$ cat src/rtl/div_pkg.sv
// Shared types and helpers for the iterative divider (div_unit, div_step).
// Optional feature macro used by div_unit: DIV_FAST_PATH_EN.
package div_pkg;

    localparam int WORD_WIDTH = 32;

    typedef enum logic [1:0] {
        DIV  = 2'b00,
        DIVU = 2'b01,
        REM  = 2'b10,
        REMU = 2'b11
    } div_op_t;

    typedef enum logic [1:0] {
        IDLE = 2'd0,
        CALC = 2'd1,
        FIX  = 2'd2,
        DONE = 2'd3
    } div_state_t;

    function automatic logic op_is_signed(input div_op_t op);
        return (op == DIV) || (op == REM);
    endfunction

    function automatic logic op_is_rem(input div_op_t op);
        return (op == REM) || (op == REMU);
    endfunction

endpackage

$ cat src/rtl/div_step.sv
// One restoring-division iteration: shift in the next dividend bit, trial-subtract the divisor.
module div_step #(
    parameter int WIDTH = 64
) (
    input  logic [WIDTH:0]   rem_in,
    input  logic             next_bit,
    input  logic [WIDTH-1:0] divisor,
    output logic [WIDTH:0]   rem_out,
    output logic             q_bit
);

    logic [WIDTH+1:0] shifted;
    logic [WIDTH+1:0] diff;

    // The top bit of diff is the borrow: set means the trial subtraction must be undone.
    always_comb begin
        shifted = {rem_in, next_bit};
        diff    = shifted - {2'b00, divisor};
        q_bit   = ~diff[WIDTH+1];
        rem_out = q_bit ? diff[WIDTH:0] : shifted[WIDTH:0];
    end

endmodule

$ cat src/rtl/div_unit.sv
// Iterative radix-2 restoring divider for RV64M DIV/DIVU/REM/REMU and their W variants.
// Define DIV_FAST_PATH_EN to finish divide-by-zero and signed overflow one cycle after accept.
module div_unit
    import div_pkg::*;
#(
    parameter int DATA_WIDTH = 64
) (
    input  logic                  i_clk,
    input  logic                  i_rst,
    input  logic                  i_start,
    input  logic                  i_kill,
    input  logic [1:0]            i_op,
    input  logic                  i_word,
    input  logic [DATA_WIDTH-1:0] i_dividend,
    input  logic [DATA_WIDTH-1:0] i_divisor,
    output logic                  o_busy,
    output logic                  o_done,
    output logic [DATA_WIDTH-1:0] o_result
);

    localparam int W  = DATA_WIDTH;
    localparam int CW = $clog2(DATA_WIDTH);

`ifdef DIV_FAST_PATH_EN
    localparam bit FAST_PATH = 1'b1;
`else
    localparam bit FAST_PATH = 1'b0;
`endif

    function automatic logic [W-1:0] sext_word(input logic [W-1:0] x);
        logic [W-1:0] r;
        r = {W{x[WORD_WIDTH-1]}};
        r[WORD_WIDTH-1:0] = x[WORD_WIDTH-1:0];
        return r;
    endfunction

    function automatic logic [W-1:0] extend_operand(input logic [W-1:0] x, input logic word,
                                                    input logic sgn);
        logic [W-1:0] r;
        if (!word) begin
            r = x;
        end else begin
            r = sgn ? {W{x[WORD_WIDTH-1]}} : '0;
            r[WORD_WIDTH-1:0] = x[WORD_WIDTH-1:0];
        end
        return r;
    endfunction

    // dvd is the already word-extended dividend; without dz the case is signed overflow.
    function automatic logic [W-1:0] special_value(input div_op_t op, input logic word,
                                                   input logic [W-1:0] dvd, input logic dz);
        logic [W-1:0] r;
        if (op_is_rem(op)) r = dz ? dvd : '0;
        else               r = dz ? '1  : dvd;
        return word ? sext_word(r) : r;
    endfunction

    div_state_t    state;
    div_op_t       op_q;
    logic          word_q;
    logic [W-1:0]  dividend_q;
    logic [W-1:0]  dvs_q;
    logic [W-1:0]  dvd_q;
    logic [W-1:0]  quo_q;
    logic [W:0]    rem_q;
    logic [CW-1:0] cnt_q;
    logic          neg_quo_q;
    logic          neg_rem_q;
    logic          dz_q;
    logic          ovf_q;

    div_op_t      op_in;
    logic         sgn_in;
    logic [W-1:0] ext_a;
    logic [W-1:0] ext_b;
    logic         a_neg;
    logic         b_neg;
    logic [W-1:0] abs_a;
    logic [W-1:0] abs_b;
    logic [W-1:0] most_neg;
    logic         dz_in;
    logic         ovf_in;
    logic [W-1:0] dvd_init;

    assign op_in = div_op_t'(i_op);

    // Operand conditioning at accept: word extension, magnitudes and special-case detection.
    // A word dividend is parked in the top bits so the iteration always consumes from the MSB.
    always_comb begin
        sgn_in   = op_is_signed(op_in);
        ext_a    = extend_operand(i_dividend, i_word, sgn_in);
        ext_b    = extend_operand(i_divisor, i_word, sgn_in);
        a_neg    = sgn_in & ext_a[W-1];
        b_neg    = sgn_in & ext_b[W-1];
        abs_a    = a_neg ? -ext_a : ext_a;
        abs_b    = b_neg ? -ext_b : ext_b;
        most_neg = '0;
        most_neg[W-1] = 1'b1;
        if (i_word) most_neg = {W{1'b1}} << (WORD_WIDTH - 1);
        dz_in    = (ext_b == '0);
        ovf_in   = sgn_in && (ext_a == most_neg) && (ext_b == '1);
        dvd_init = i_word ? (abs_a << (W - WORD_WIDTH)) : abs_a;
    end

    logic [W:0] step_rem;
    logic       step_q;

    div_step #(
        .WIDTH (W)
    ) u_step (
        .rem_in   (rem_q),
        .next_bit (dvd_q[W-1]),
        .divisor  (dvs_q),
        .rem_out  (step_rem),
        .q_bit    (step_q)
    );

    logic [W-1:0] quo_fix;
    logic [W-1:0] rem_fix;
    logic [W-1:0] norm_result;
    logic [W-1:0] fix_result;

    always_comb begin
        quo_fix     = neg_quo_q ? -quo_q : quo_q;
        rem_fix     = neg_rem_q ? -rem_q[W-1:0] : rem_q[W-1:0];
        norm_result = op_is_rem(op_q) ? rem_fix : quo_fix;
        if (word_q) norm_result = sext_word(norm_result);
        fix_result  = (dz_q || ovf_q) ? special_value(op_q, word_q, dividend_q, dz_q)
                                      : norm_result;
    end

    assign o_busy = (state != IDLE);
    assign o_done = (state == DONE);

    // Kill wins over every transition out of a busy state; o_result only moves on completion.
    always_ff @(posedge i_clk) begin
        if (i_rst) begin
            state      <= IDLE;
            op_q       <= DIV;
            word_q     <= 1'b0;
            dividend_q <= '0;
            dvs_q      <= '0;
            dvd_q      <= '0;
            quo_q      <= '0;
            rem_q      <= '0;
            cnt_q      <= '0;
            neg_quo_q  <= 1'b0;
            neg_rem_q  <= 1'b0;
            dz_q       <= 1'b0;
            ovf_q      <= 1'b0;
            o_result   <= '0;
        end else begin
            case (state)
                IDLE: begin
                    if (i_start && !i_kill) begin
                        op_q       <= op_in;
                        word_q     <= i_word;
                        dividend_q <= ext_a;
                        dvs_q      <= abs_b;
                        dvd_q      <= dvd_init;
                        quo_q      <= '0;
                        rem_q      <= '0;
                        cnt_q      <= i_word ? CW'(WORD_WIDTH - 1) : CW'(W - 1);
                        neg_quo_q  <= a_neg ^ b_neg;
                        neg_rem_q  <= a_neg;
                        dz_q       <= dz_in;
                        ovf_q      <= ovf_in;
                        if (FAST_PATH && (dz_in || ovf_in)) begin
                            o_result <= special_value(op_in, i_word, ext_a, dz_in);
                            state    <= DONE;
                        end else begin
                            state    <= CALC;
                        end
                    end
                end
                CALC: begin
                    if (i_kill) begin
                        state <= IDLE;
                    end else begin
                        rem_q <= step_rem;
                        quo_q <= {quo_q[W-2:0], step_q};
                        dvd_q <= {dvd_q[W-2:0], 1'b0};
                        cnt_q <= cnt_q - CW'(1);
                        if (cnt_q == '0) state <= FIX;
                    end
                end
                FIX: begin
                    if (i_kill) begin
                        state <= IDLE;
                    end else begin
                        o_result <= fix_result;
                        state    <= DONE;
                    end
                end
                DONE: begin
                    state <= IDLE;
                end
                default: begin
                    state <= IDLE;
                end
            endcase
        end
    end

endmodule

$ cat config.mk
export PLATFORM = asap7
export DESIGN_NAME = div_unit
export DESIGN_NICKNAME = d
export VERILOG_FILES = /design/src/rtl/div_pkg.sv /design/src/rtl/div_step.sv /design/src/rtl/div_unit.sv
export SDC_FILE = /design/constraint.sdc
export NUM_CORES = 2
export LEC_CHECK = 0
export BUFFER_PORTS_ARGS = -buffer_cell BUFx2_ASAP7_75t_R
export CAP_MARGIN = 40
export CELL_PAD_IN_SITES_DETAIL_PLACEMENT = 0
export CELL_PAD_IN_SITES_GLOBAL_PLACEMENT = 1
export CORE_UTILIZATION = 50
export CORNER = TC
export DETAILED_ROUTE_END_ITERATION = 16
export HOLD_SLACK_MARGIN = 15.0
export PLACE_DENSITY_LB_ADDON = 0.15
export SLEW_MARGIN = 20
export SYNTH_ARGS = -nofsm -noshare
export SYNTH_HDL_FRONTEND = slang
export SYNTH_SLANG_ARGS = --single-unit
$ cat constraint.sdc
# times in ps, capacitances in fF
create_clock -name i_clk -period 1040 [get_ports i_clk]
set_input_delay 260 -clock i_clk [delete_from_list [all_inputs] [get_ports i_clk]]
set_output_delay 260 -clock i_clk [all_outputs]
set_load 1 [all_outputs]
==> flow_metrics.tcl, run 1 <==
set metrics [dict create \
    use_m2 0.370 \
    clock_sinks 399 \
    grt.busiest_layer "M2" \
    m3_wirelength_mm 6.46 \
    fp.dieW_um 32.2 \
    end_kind "flip-flop" \
    timing.hold.ws_ps 52.4 \
    coreArea_um2 903 \
    startpoint_type "primary input" \
    worst-path-max-fanout 46 \
    synth-seq-area-share 0.255 \
    wl_m2_mm 5.16 \
    holdBufCountCts 0 \
    critPathKind "in2reg" \
    outcome "complete, no violations" \
    fp.dieH_um 32.2 \
    cts-resized-gates 0 \
    fin_tns_setup_ps 0 \
    critPathSlowestCell "AND3x1" \
    ant_nets 0 \
    filler_cell_count 4751 \
    synth.net_count 3841 \
    clock_latency_ps 101 \
    final_nets 3814 \
    crit_chain "BUFx2 -> BUFx3 -> AND3x1 -> OR2x2 -> OA21x2 -> XNOR2x2 -> NOR2x1 -> AOI211x1 -> AO221x1 -> OA211x2 -> AOI211x1" \
    worst_pin_slew_ps 252 \
    drt-wirelength-per-cell_um 3.42 \
    final.min_clock_period_ps 735 \
    cts_made_buffers 24 \
    maxCapViolations 0 \
    clock-root-buffer "BUFx8" \
    grt.total_usage 0.150 \
    finalClockSkew_ps 11.1 \
    power_leakage_uw 0.488 \
    place_inst 3925 \
    diodes 0 \
    gp_congestion 0.636 \
    cts_tree "done" \
    drtIter0Drc 1145 \
    slowest_delay_ps 118 \
    io_pins 201 \
    fmax_ghz 1.36 \
    p_per_area_mw_per_mm2 2420 \
    hold_viol 0 \
    h-tree-depth 1 \
    synth_area_um2 456 \
    final-setup-viol-count 0 \
    ir_drop_v 0.00139 \
    synth_warnings 1 \
    dieArea_mm2 0.00104 \
    preCtsSetupSlack_ps 232 \
    layout_setup_ws_ps 305 \
    postCtsSetupRepairBufs 0 \
    ys_ff_latch 399 \
    m4_usage 0.0324 \
    place_hpwl_mm 10.2 \
    avgSynthCellArea_um2 0.123 \
    rows 111 \
    grt_overflow 0 \
    initial_core_util 0.504 \
    total_power_uw 1140 \
    worstHoldPathType "reg2reg" \
    numPortBuffers 200 \
    worstPathRequired_ps 1117 \
    drc 0 \
    grt_pass1_vias 31843 \
    drt_wl_total_mm 13.6 \
    drv_slew 0 \
    num_vias 37354 \
    dr_wl_m4_mm 1.58 \
    critPathArrivalTime_ps 812 \
    grt_use_m3 0.299 \
    drive_gt1_frac 0.408 \
    grt_pass1_wl_mm 19.5 \
    grt_max_degree 126 \
    final_cells 3974 \
    path_common_cell "AOI211x1" \
    clkSlewWorstSetupHoldPaths_ps 18 \
    slew_headroom 0.212 \
    cts.path.max_buffers 3 \
    grt_setup_unrepaired "no" \
    synth_cell_types 42 \
    syn_to_final_growth_pct 3.97 \
    syn_inst 3705 \
    drtPass1Iterations 6 \
    finalCritPeriodShare 0.707 \
    vias_per_cell 9.40 \
]
==> metrics by stage <==
step	cell area [um2]	utilization
3_3_place_gp	460	0.510
4_1_cts	472	0.523
3_5_place_dp	461	0.510
6_report	474	0.524
2_1_floorplan	456	-
5_1_grt	474	0.524
==> critical path: cells and delay by family <==
kind                   cells  cell delay, ps
buffers and inverters      2              57
XOR/XNOR                   1              38
AND/OR/NAND/NOR            3             249
AO/OA/AOI/OAI              5             153
==> cells in the mapped netlist, drive strengths merged <==
cell	number	area, um2
AND2	335	29.3
AND3	178	15.6
AND4	63	6.43
AND5	32	3.73
AO21	437	38.2
AO211	3	0.700
AO22	14	1.84
AO221	78	11.4
AO222	2	0.350
AO31	4	0.933
AO32	73	8.51
AOI21	34	3.97
AOI211	18	3.15
AOI22	1	0.146
AOI221	16	3.27
BUF	287	21.0
DFFHQN	399	116
FA	1	0.204
INV	194	8.50
MAJ	30	3.94
NAND2	216	18.9
NAND3	4	0.642
NOR2	86	7.52
NOR3	5	0.802
OA21	147	15.0
OA211	213	24.8
OA22	12	1.75
OA222	32	5.60
OA31	2	0.437
OA33	1	0.146
OAI21	70	8.16
OAI22	75	10.9
OR2	89	7.79
OR3	136	11.9
OR4	52	5.31
OR5	10	1.17
XNOR2	266	42.7
XOR2	90	14.4
==> cell families after synthesis <==
logic type               share of synthesized area
AO/OA/AOI/OAI                                0.306
XOR/XNOR                                     0.125
adder cells (fa/ha/maj)                    0.00909
buffers and inverters                       0.0648
flip-flops                                   0.255
AND/OR/NAND/NOR                              0.239
==> cells in the final DEF, fill, tap and decap left out, types with 8 or more instances in the layout <==
cell,instances
AO21x1,437
DFFHQNx1,397
AND2x2,335
XNOR2x2,264
NAND2x1,216
OA211x2,213
BUFx2,201
INVx1,191
AND3x1,178
OA21x2,147
OR3x1,136
XOR2x2,90
OR2x2,89
NOR2x1,86
AO221x1,78
OAI22x1,75
AO32x1,73
OAI21x1,70
AND4x1,63
OR4x1,52
AOI21x1,34
OA222x2,32
AND5x1,32
MAJx2,30
BUFx16f,24
BUFx3,21
AOI211x1,18
AOI221x1,16
AO22x1,14
OA22x2,12
OR5x1,10
BUFx6f,8
==> where the power goes <==
part | internal (uW) | total [uW] | switching [uW]
Clock | 200 | 382 | 182
Sequential | 477 | 498 | 20.8
Combinational | 129 | 264 | 135
Total | 806 | 1140 | 337
==> state kept, by name, indices dropped and copies added (netlist names) <==
signal,count
rem_q,65
dividend_q,64
dvd_q,64
dvs_q,64
o_result,64
quo_q,64
cnt_q,6
state,2
dz_q,1
neg_quo_q,1
neg_rem_q,1
op_q,1
ovf_q,1
word_q,1
==> routing by layer <==
metal  vias up  part of all wire
M7           -                 0
M6           0           0.00037
M5           4             0.028
M4         267              0.12
M3        2932              0.48
M2       20839              0.38
M1       13312                 -
==> cell type report <==
class                   count  area [um2]  share of cell area
multi-input cells        2825         310               0.654
repair buffers            234        19.7              0.0415
clock buffers              36        9.68              0.0204
flip-flops and latches    399         116               0.246
well taps                 278        8.11              0.0171
inverters                 194        8.57              0.0181
clock inverters             8        1.52             0.00320
==> worst paths after layout <==
check,startpoint,to,slack [ps],cells after the start
hold reg to reg,dvd_q[59],dvd_q[59],52,1
setup / recovery,i_word,dvd_q[41],305,11
setup reg to reg,rem_q[0],rem_q[53],359,13
hold / removal,dvd_q[59],dvd_q[59],52,1
(Power assumes the default switching activity.)
==> inputs of run 2 (changes only) <==
Clock period 1040 ps to 740 ps, I/O delays scaled along.
==> flow_metrics.tcl, run 2 (same netlist as run 1, synthesis figures left out) <==
set metrics [dict create \
    outcome "complete, no violations" \
    syn_to_final_growth_pct 4.32 \
    p_per_area_mw_per_mm2 3380 \
    clock-root-buffer "BUFx8" \
    final-setup-viol-count 0 \
    finalCritPeriodShare 0.830 \
    postCtsSetupRepairBufs 0 \
    diodes 0 \
    fp.dieH_um 32.2 \
    drv_slew 0 \
    final.min_clock_period_ps 614 \
    h-tree-depth 1 \
    grt_setup_unrepaired "no" \
    critPathKind "reg2reg" \
    cts_made_buffers 25 \
    grt_pass1_wl_mm 19.5 \
    grt_max_degree 113 \
    holdBufCountCts 0 \
    clkSlewWorstSetupHoldPaths_ps 19 \
    critPathArrivalTime_ps 702 \
    ant_nets 0 \
    hold_viol 0 \
    slowest_delay_ps 88 \
    fmax_ghz 1.63 \
    worst-path-max-fanout 35 \
    cts.path.max_buffers 3 \
    largest_reg_flops 65 \
    place_hpwl_mm 10.3 \
    drt-wirelength-per-cell_um 3.40 \
    slew_headroom 0.249 \
    cts_tree "done" \
    startpoint_type "flip-flop" \
    drtIter0Drc 1073 \
    num_vias 37534 \
    drc 0 \
    final_cells 3995 \
    finalClockSkew_ps 17.4 \
    final_common_cell "AO21x1" \
    maxCapViolations 0 \
    coreArea_um2 903 \
    final_nets 3834 \
    grt_pass1_vias 31895 \
    wl_m2_mm 5.26 \
    power_leakage_uw 0.491 \
    total_power_uw 1610 \
    dieArea_mm2 0.00104 \
    place_inst 3947 \
    cts-resized-gates 0 \
    initial_core_util 0.504 \
    top_register "rem_q" \
    clock_sinks 399 \
    path_common_cell "AO21x1" \
    critPathSlowestCell "DFFHQNx1" \
    rows 111 \
    numPortBuffers 200 \
    worstHoldPathType "reg2reg" \
    worstPathRequired_ps 828 \
    fp.dieW_um 32.2 \
    grt.total_usage 0.150 \
    dr_wl_m4_mm 1.53 \
    io_pins 201 \
    gp_congestion 0.616 \
    end_kind "flip-flop" \
    drt_wl_total_mm 13.6 \
    drive_gt1_frac 0.411 \
    min_path_cells 1 \
    vias_per_cell 9.40 \
    ir_drop_v 0.00215 \
    m3_wirelength_mm 6.49 \
    layout_common_cells "437 x AO21x1, 397 x DFFHQNx1, 335 x AND2x2" \
    clock_latency_ps 109 \
    worst_pin_slew_ps 240 \
    timing.hold.ws_ps 51.4 \
    crit_chain "FAx1 -> AO21x1 -> OA211x2 -> OA21x2 -> OA21x2 -> AO21x1 -> AO21x1 -> AOI22x1 -> NAND2x1 -> BUFx3 -> OA211x2 -> AO221x1" \
    fin_tns_setup_ps 0 \
    grt_overflow 0 \
    drtPass1Iterations 5 \
    rr_worst_depth 12 \
]
## run 2: changes by cell type in the layout (fill, tap and decap cells not counted), sizes merged
cell     delta
INV         +4
CKINVDC     -1
BUF        +18
## run 2: final cells by class
class / instances / area [um2]
fill: 4835 / 428
multi-input combinational: 2825 / 310
sequential: 399 / 116
timing repair buffer: 253 / 21.6
clock buffer: 35 / 9.33
inverter: 194 / 8.57
tap: 278 / 8.11
clock inverter: 11 / 1.60
## run 2: worst paths after layout
check,start,to,slack [ps]
setup reg to reg,rem_q[0],rem_q[53],126
setup / recovery,rem_q[0],rem_q[53],126
hold reg to reg,dvd_q[50],dvd_q[50],51
hold / removal,dvd_q[50],dvd_q[50],51
## run 2: per-stage QoR
stage,utilization,area (um2),worst slack [ps]
detailed placement,0.513,463,46.3
global placement,0.512,462,47.0
finish,0.526,475,126
global route,0.526,475,120
floorplan,-,456,110
CTS,0.525,474,145
## run 2: critical path, delay by kind of cell (launching register included)
family,cells,cell delay (ps)
simple gates,1,15
compound gates,9,376
buf+inv,1,49
flops,1,88
fa+ha+maj,1,44
## run 2: routing by layer
layer / global-route usage / vias up / part of all wire
M5: 0.0207 / 4 / 0.022
M7: 0 / - / 0
M4: 0.0260 / 260 / 0.11
M3: 0.301 / 3005 / 0.48
M2: 0.380 / 20911 / 0.39
M1: - / 13354 / -
M6: 0 / 0 / 0.00022
## run 2: where the power goes
| group | leakage (uW) | internal [uW] | switching, uW |
|---|---|---|---|
| logic | 0.387 | 182 | 190 |
| clock network | 0.0161 | 275 | 258 |
| registers | 0.0884 | 671 | 31.3 |
| total | 0.491 | 1130 | 479 |
==> inputs of run 3 (changes only) <==
Settings changed: CORE_UTILIZATION 50 to 45.
Clock period 740 ps to 510 ps, I/O delays scaled along.
==> flow_metrics.tcl, run 3 (same netlist as run 1, synthesis figures left out) <==
set metrics [dict create \
    final.min_clock_period_ps 507 \
    numPortBuffers 200 \
    drt-wirelength-per-cell_um 3.39 \
    finalCritPeriodShare 0.993 \
    ant_nets 0 \
    ir_drop_v 0.00308 \
    worst-path-max-fanout 32 \
    switching_share 0.295 \
    power_frac_clock 0.329 \
    cts_made_buffers 25 \
    pwr-share-comb 0.246 \
    dr_wl_m4_mm 1.71 \
    outcome "complete, no violations" \
    final_cells 4291 \
    fp.dieH_um 33.8 \
    fmax_ghz 1.97 \
    maxCapViolations 0 \
    clock_latency_ps 107 \
    largest_reg_flops 65 \
    h-tree-depth 1 \
    dieArea_mm2 0.00114 \
    cts_tree "done" \
    final_common_cell "AO21x1" \
    power.internal_uw 1680 \
    critPathArrivalTime_ps 594 \
    worst_pin_slew_ps 240 \
    vias_per_cell 8.97 \
    fp.dieW_um 33.8 \
    cts.path.max_buffers 3 \
    critPathKind "reg2reg" \
    final-setup-viol-count 0 \
    holdBufCountCts 0 \
    grt_overflow 0 \
    drive_gt1_frac 0.454 \
    seqPwrFrac 0.425 \
    design_area_um2 500 \
    final_nets 4116 \
    layout_common_cells "435 x AO21x1, 397 x DFFHQNx1, 333 x AND2x2" \
    grt_max_degree 92 \
    grt_setup_unrepaired "yes" \
    initial_core_util 0.454 \
    clock-root-buffer "BUFx8" \
    wl_m2_mm 5.79 \
    top_register "rem_q" \
    layout_setup_ws_ps 3.33 \
    drtPass1Iterations 4 \
    clock_sinks 399 \
    worstHoldPathType "reg2reg" \
    end_kind "flip-flop" \
    drtIter0Drc 1094 \
    startpoint_type "flip-flop" \
    num_vias 38484 \
    drt_wl_total_mm 14.6 \
    power_leakage_uw 0.538 \
    hold_viol 0 \
    clkSlewWorstSetupHoldPaths_ps 17 \
    diodes 0 \
    worstPathRequired_ps 597 \
    place_hpwl_mm 11.5 \
    io_pins 201 \
    syn_to_final_growth_pct 9.77 \
    place_inst 4245 \
    fin_tns_setup_ps 0 \
    rows 117 \
    slew_headroom 0.251 \
    drv_slew 0 \
    drc 0 \
    grt_pass1_vias 32894 \
    coreArea_mm2 0.00100 \
    preCtsSetupSlack_ps -71.4 \
    p_sw_uw 703 \
    placed_cell_area_um2 489 \
    total_power_uw 2380 \
    finalClockSkew_ps 13.8 \
    gp_congestion 0.655 \
    p_per_area_mw_per_mm2 4760 \
    grt.total_usage 0.145 \
    m3_wirelength_mm 6.73 \
    grt_pass1_wl_mm 20.6 \
]
==> run 3: cell count changes in the layout (fill, tap and decap cells not counted), moves of 2 or more <==
cell | before | now
INVx1 | 191 | 189
BUFx24 | 3 | 1
AND2x4 | 0 | 2
INVx3 | 6 | 4
BUFx10 | 7 | 10
INVx2 | 1 | 3
BUFx2 | 201 | 203
AO21x2 | 0 | 2
AND2x2 | 335 | 333
AO21x1 | 437 | 435
BUFx3 | 36 | 304
BUFx16f | 25 | 22
BUFx6f | 10 | 26
==> run 3: stage by stage <==
stage / utilization / hold slack [ps]
after floorplan: - / 49.7
after global placement: 0.487 / 51.5
after detailed placement: 0.487 / 51.5
after CTS: 0.498 / 51.5
after global routing: 0.499 / 52.9
final: 0.499 / 51.4
==> run 3: layout make-up <==
cell class	count	area, um2
sequential	399	116
inverter	194	8.60
multi-input combinational	2825	310
tap	293	8.54
fill	5306	503
clock buffer	39	9.97
clock inverter	6	0.860
timing repair buffer	535	45.8
==> run 3: worst max-delay path, cell delays in order, from the launching register on <==
cell	delay, ps
DFFHQNx1	75
XNOR2x2	51
OA211x2	41
OR2x2	23
AO21x1	31
AO221x1	46
OR4x1	41
OA211x2	45
BUFx10	33
AO22x1	37
XNOR2x2	29
AO32x1	23
==> run 3: path summary, 6_finish.rpt <==
kind | slack, ps | endpoint | startpoint | depth (start not counted)
worst max-delay path | 3 | rem_q[33] | dvs_q[55] | 11
worst min register to register | 51 | dvd_q[50] | dvd_q[50] | 1
worst max register to register | 3 | rem_q[33] | dvs_q[55] | 11
worst min-delay path | 51 | dvd_q[50] | dvd_q[50] | 1
==> run 3: timing repair <==
item | in CTS | in global routing
gates resized for setup | 2 | 7
endpoints found under the setup margin | 1 | 52
setup buffers | 0 | 1
==> run 3: routing by layer <==
layer  part of all wire  global-route usage  up-vias
M7                    0                   0        -
M6              0.00034                   0        0
M5                0.022              0.0224        4
M4                 0.12              0.0419      238
M3                 0.46               0.282     2822
M2                 0.40               0.363    21501
M1                    -                   -    13919
==> run 3: power by group through the flow <==
| stage | combinational (uW) | sequential [uW] | clock [uW] |
|---|---|---|---|
| after floorplan | 453 | 1030 | 0 |
| after CTS | 578 | 1010 | 783 |
| after detailed placement | 576 | 1040 | 0 |
| final | 585 | 1010 | 784 |
| after global placement | 573 | 1040 | 0 |
| after global routing | 604 | 1010 | 814 |
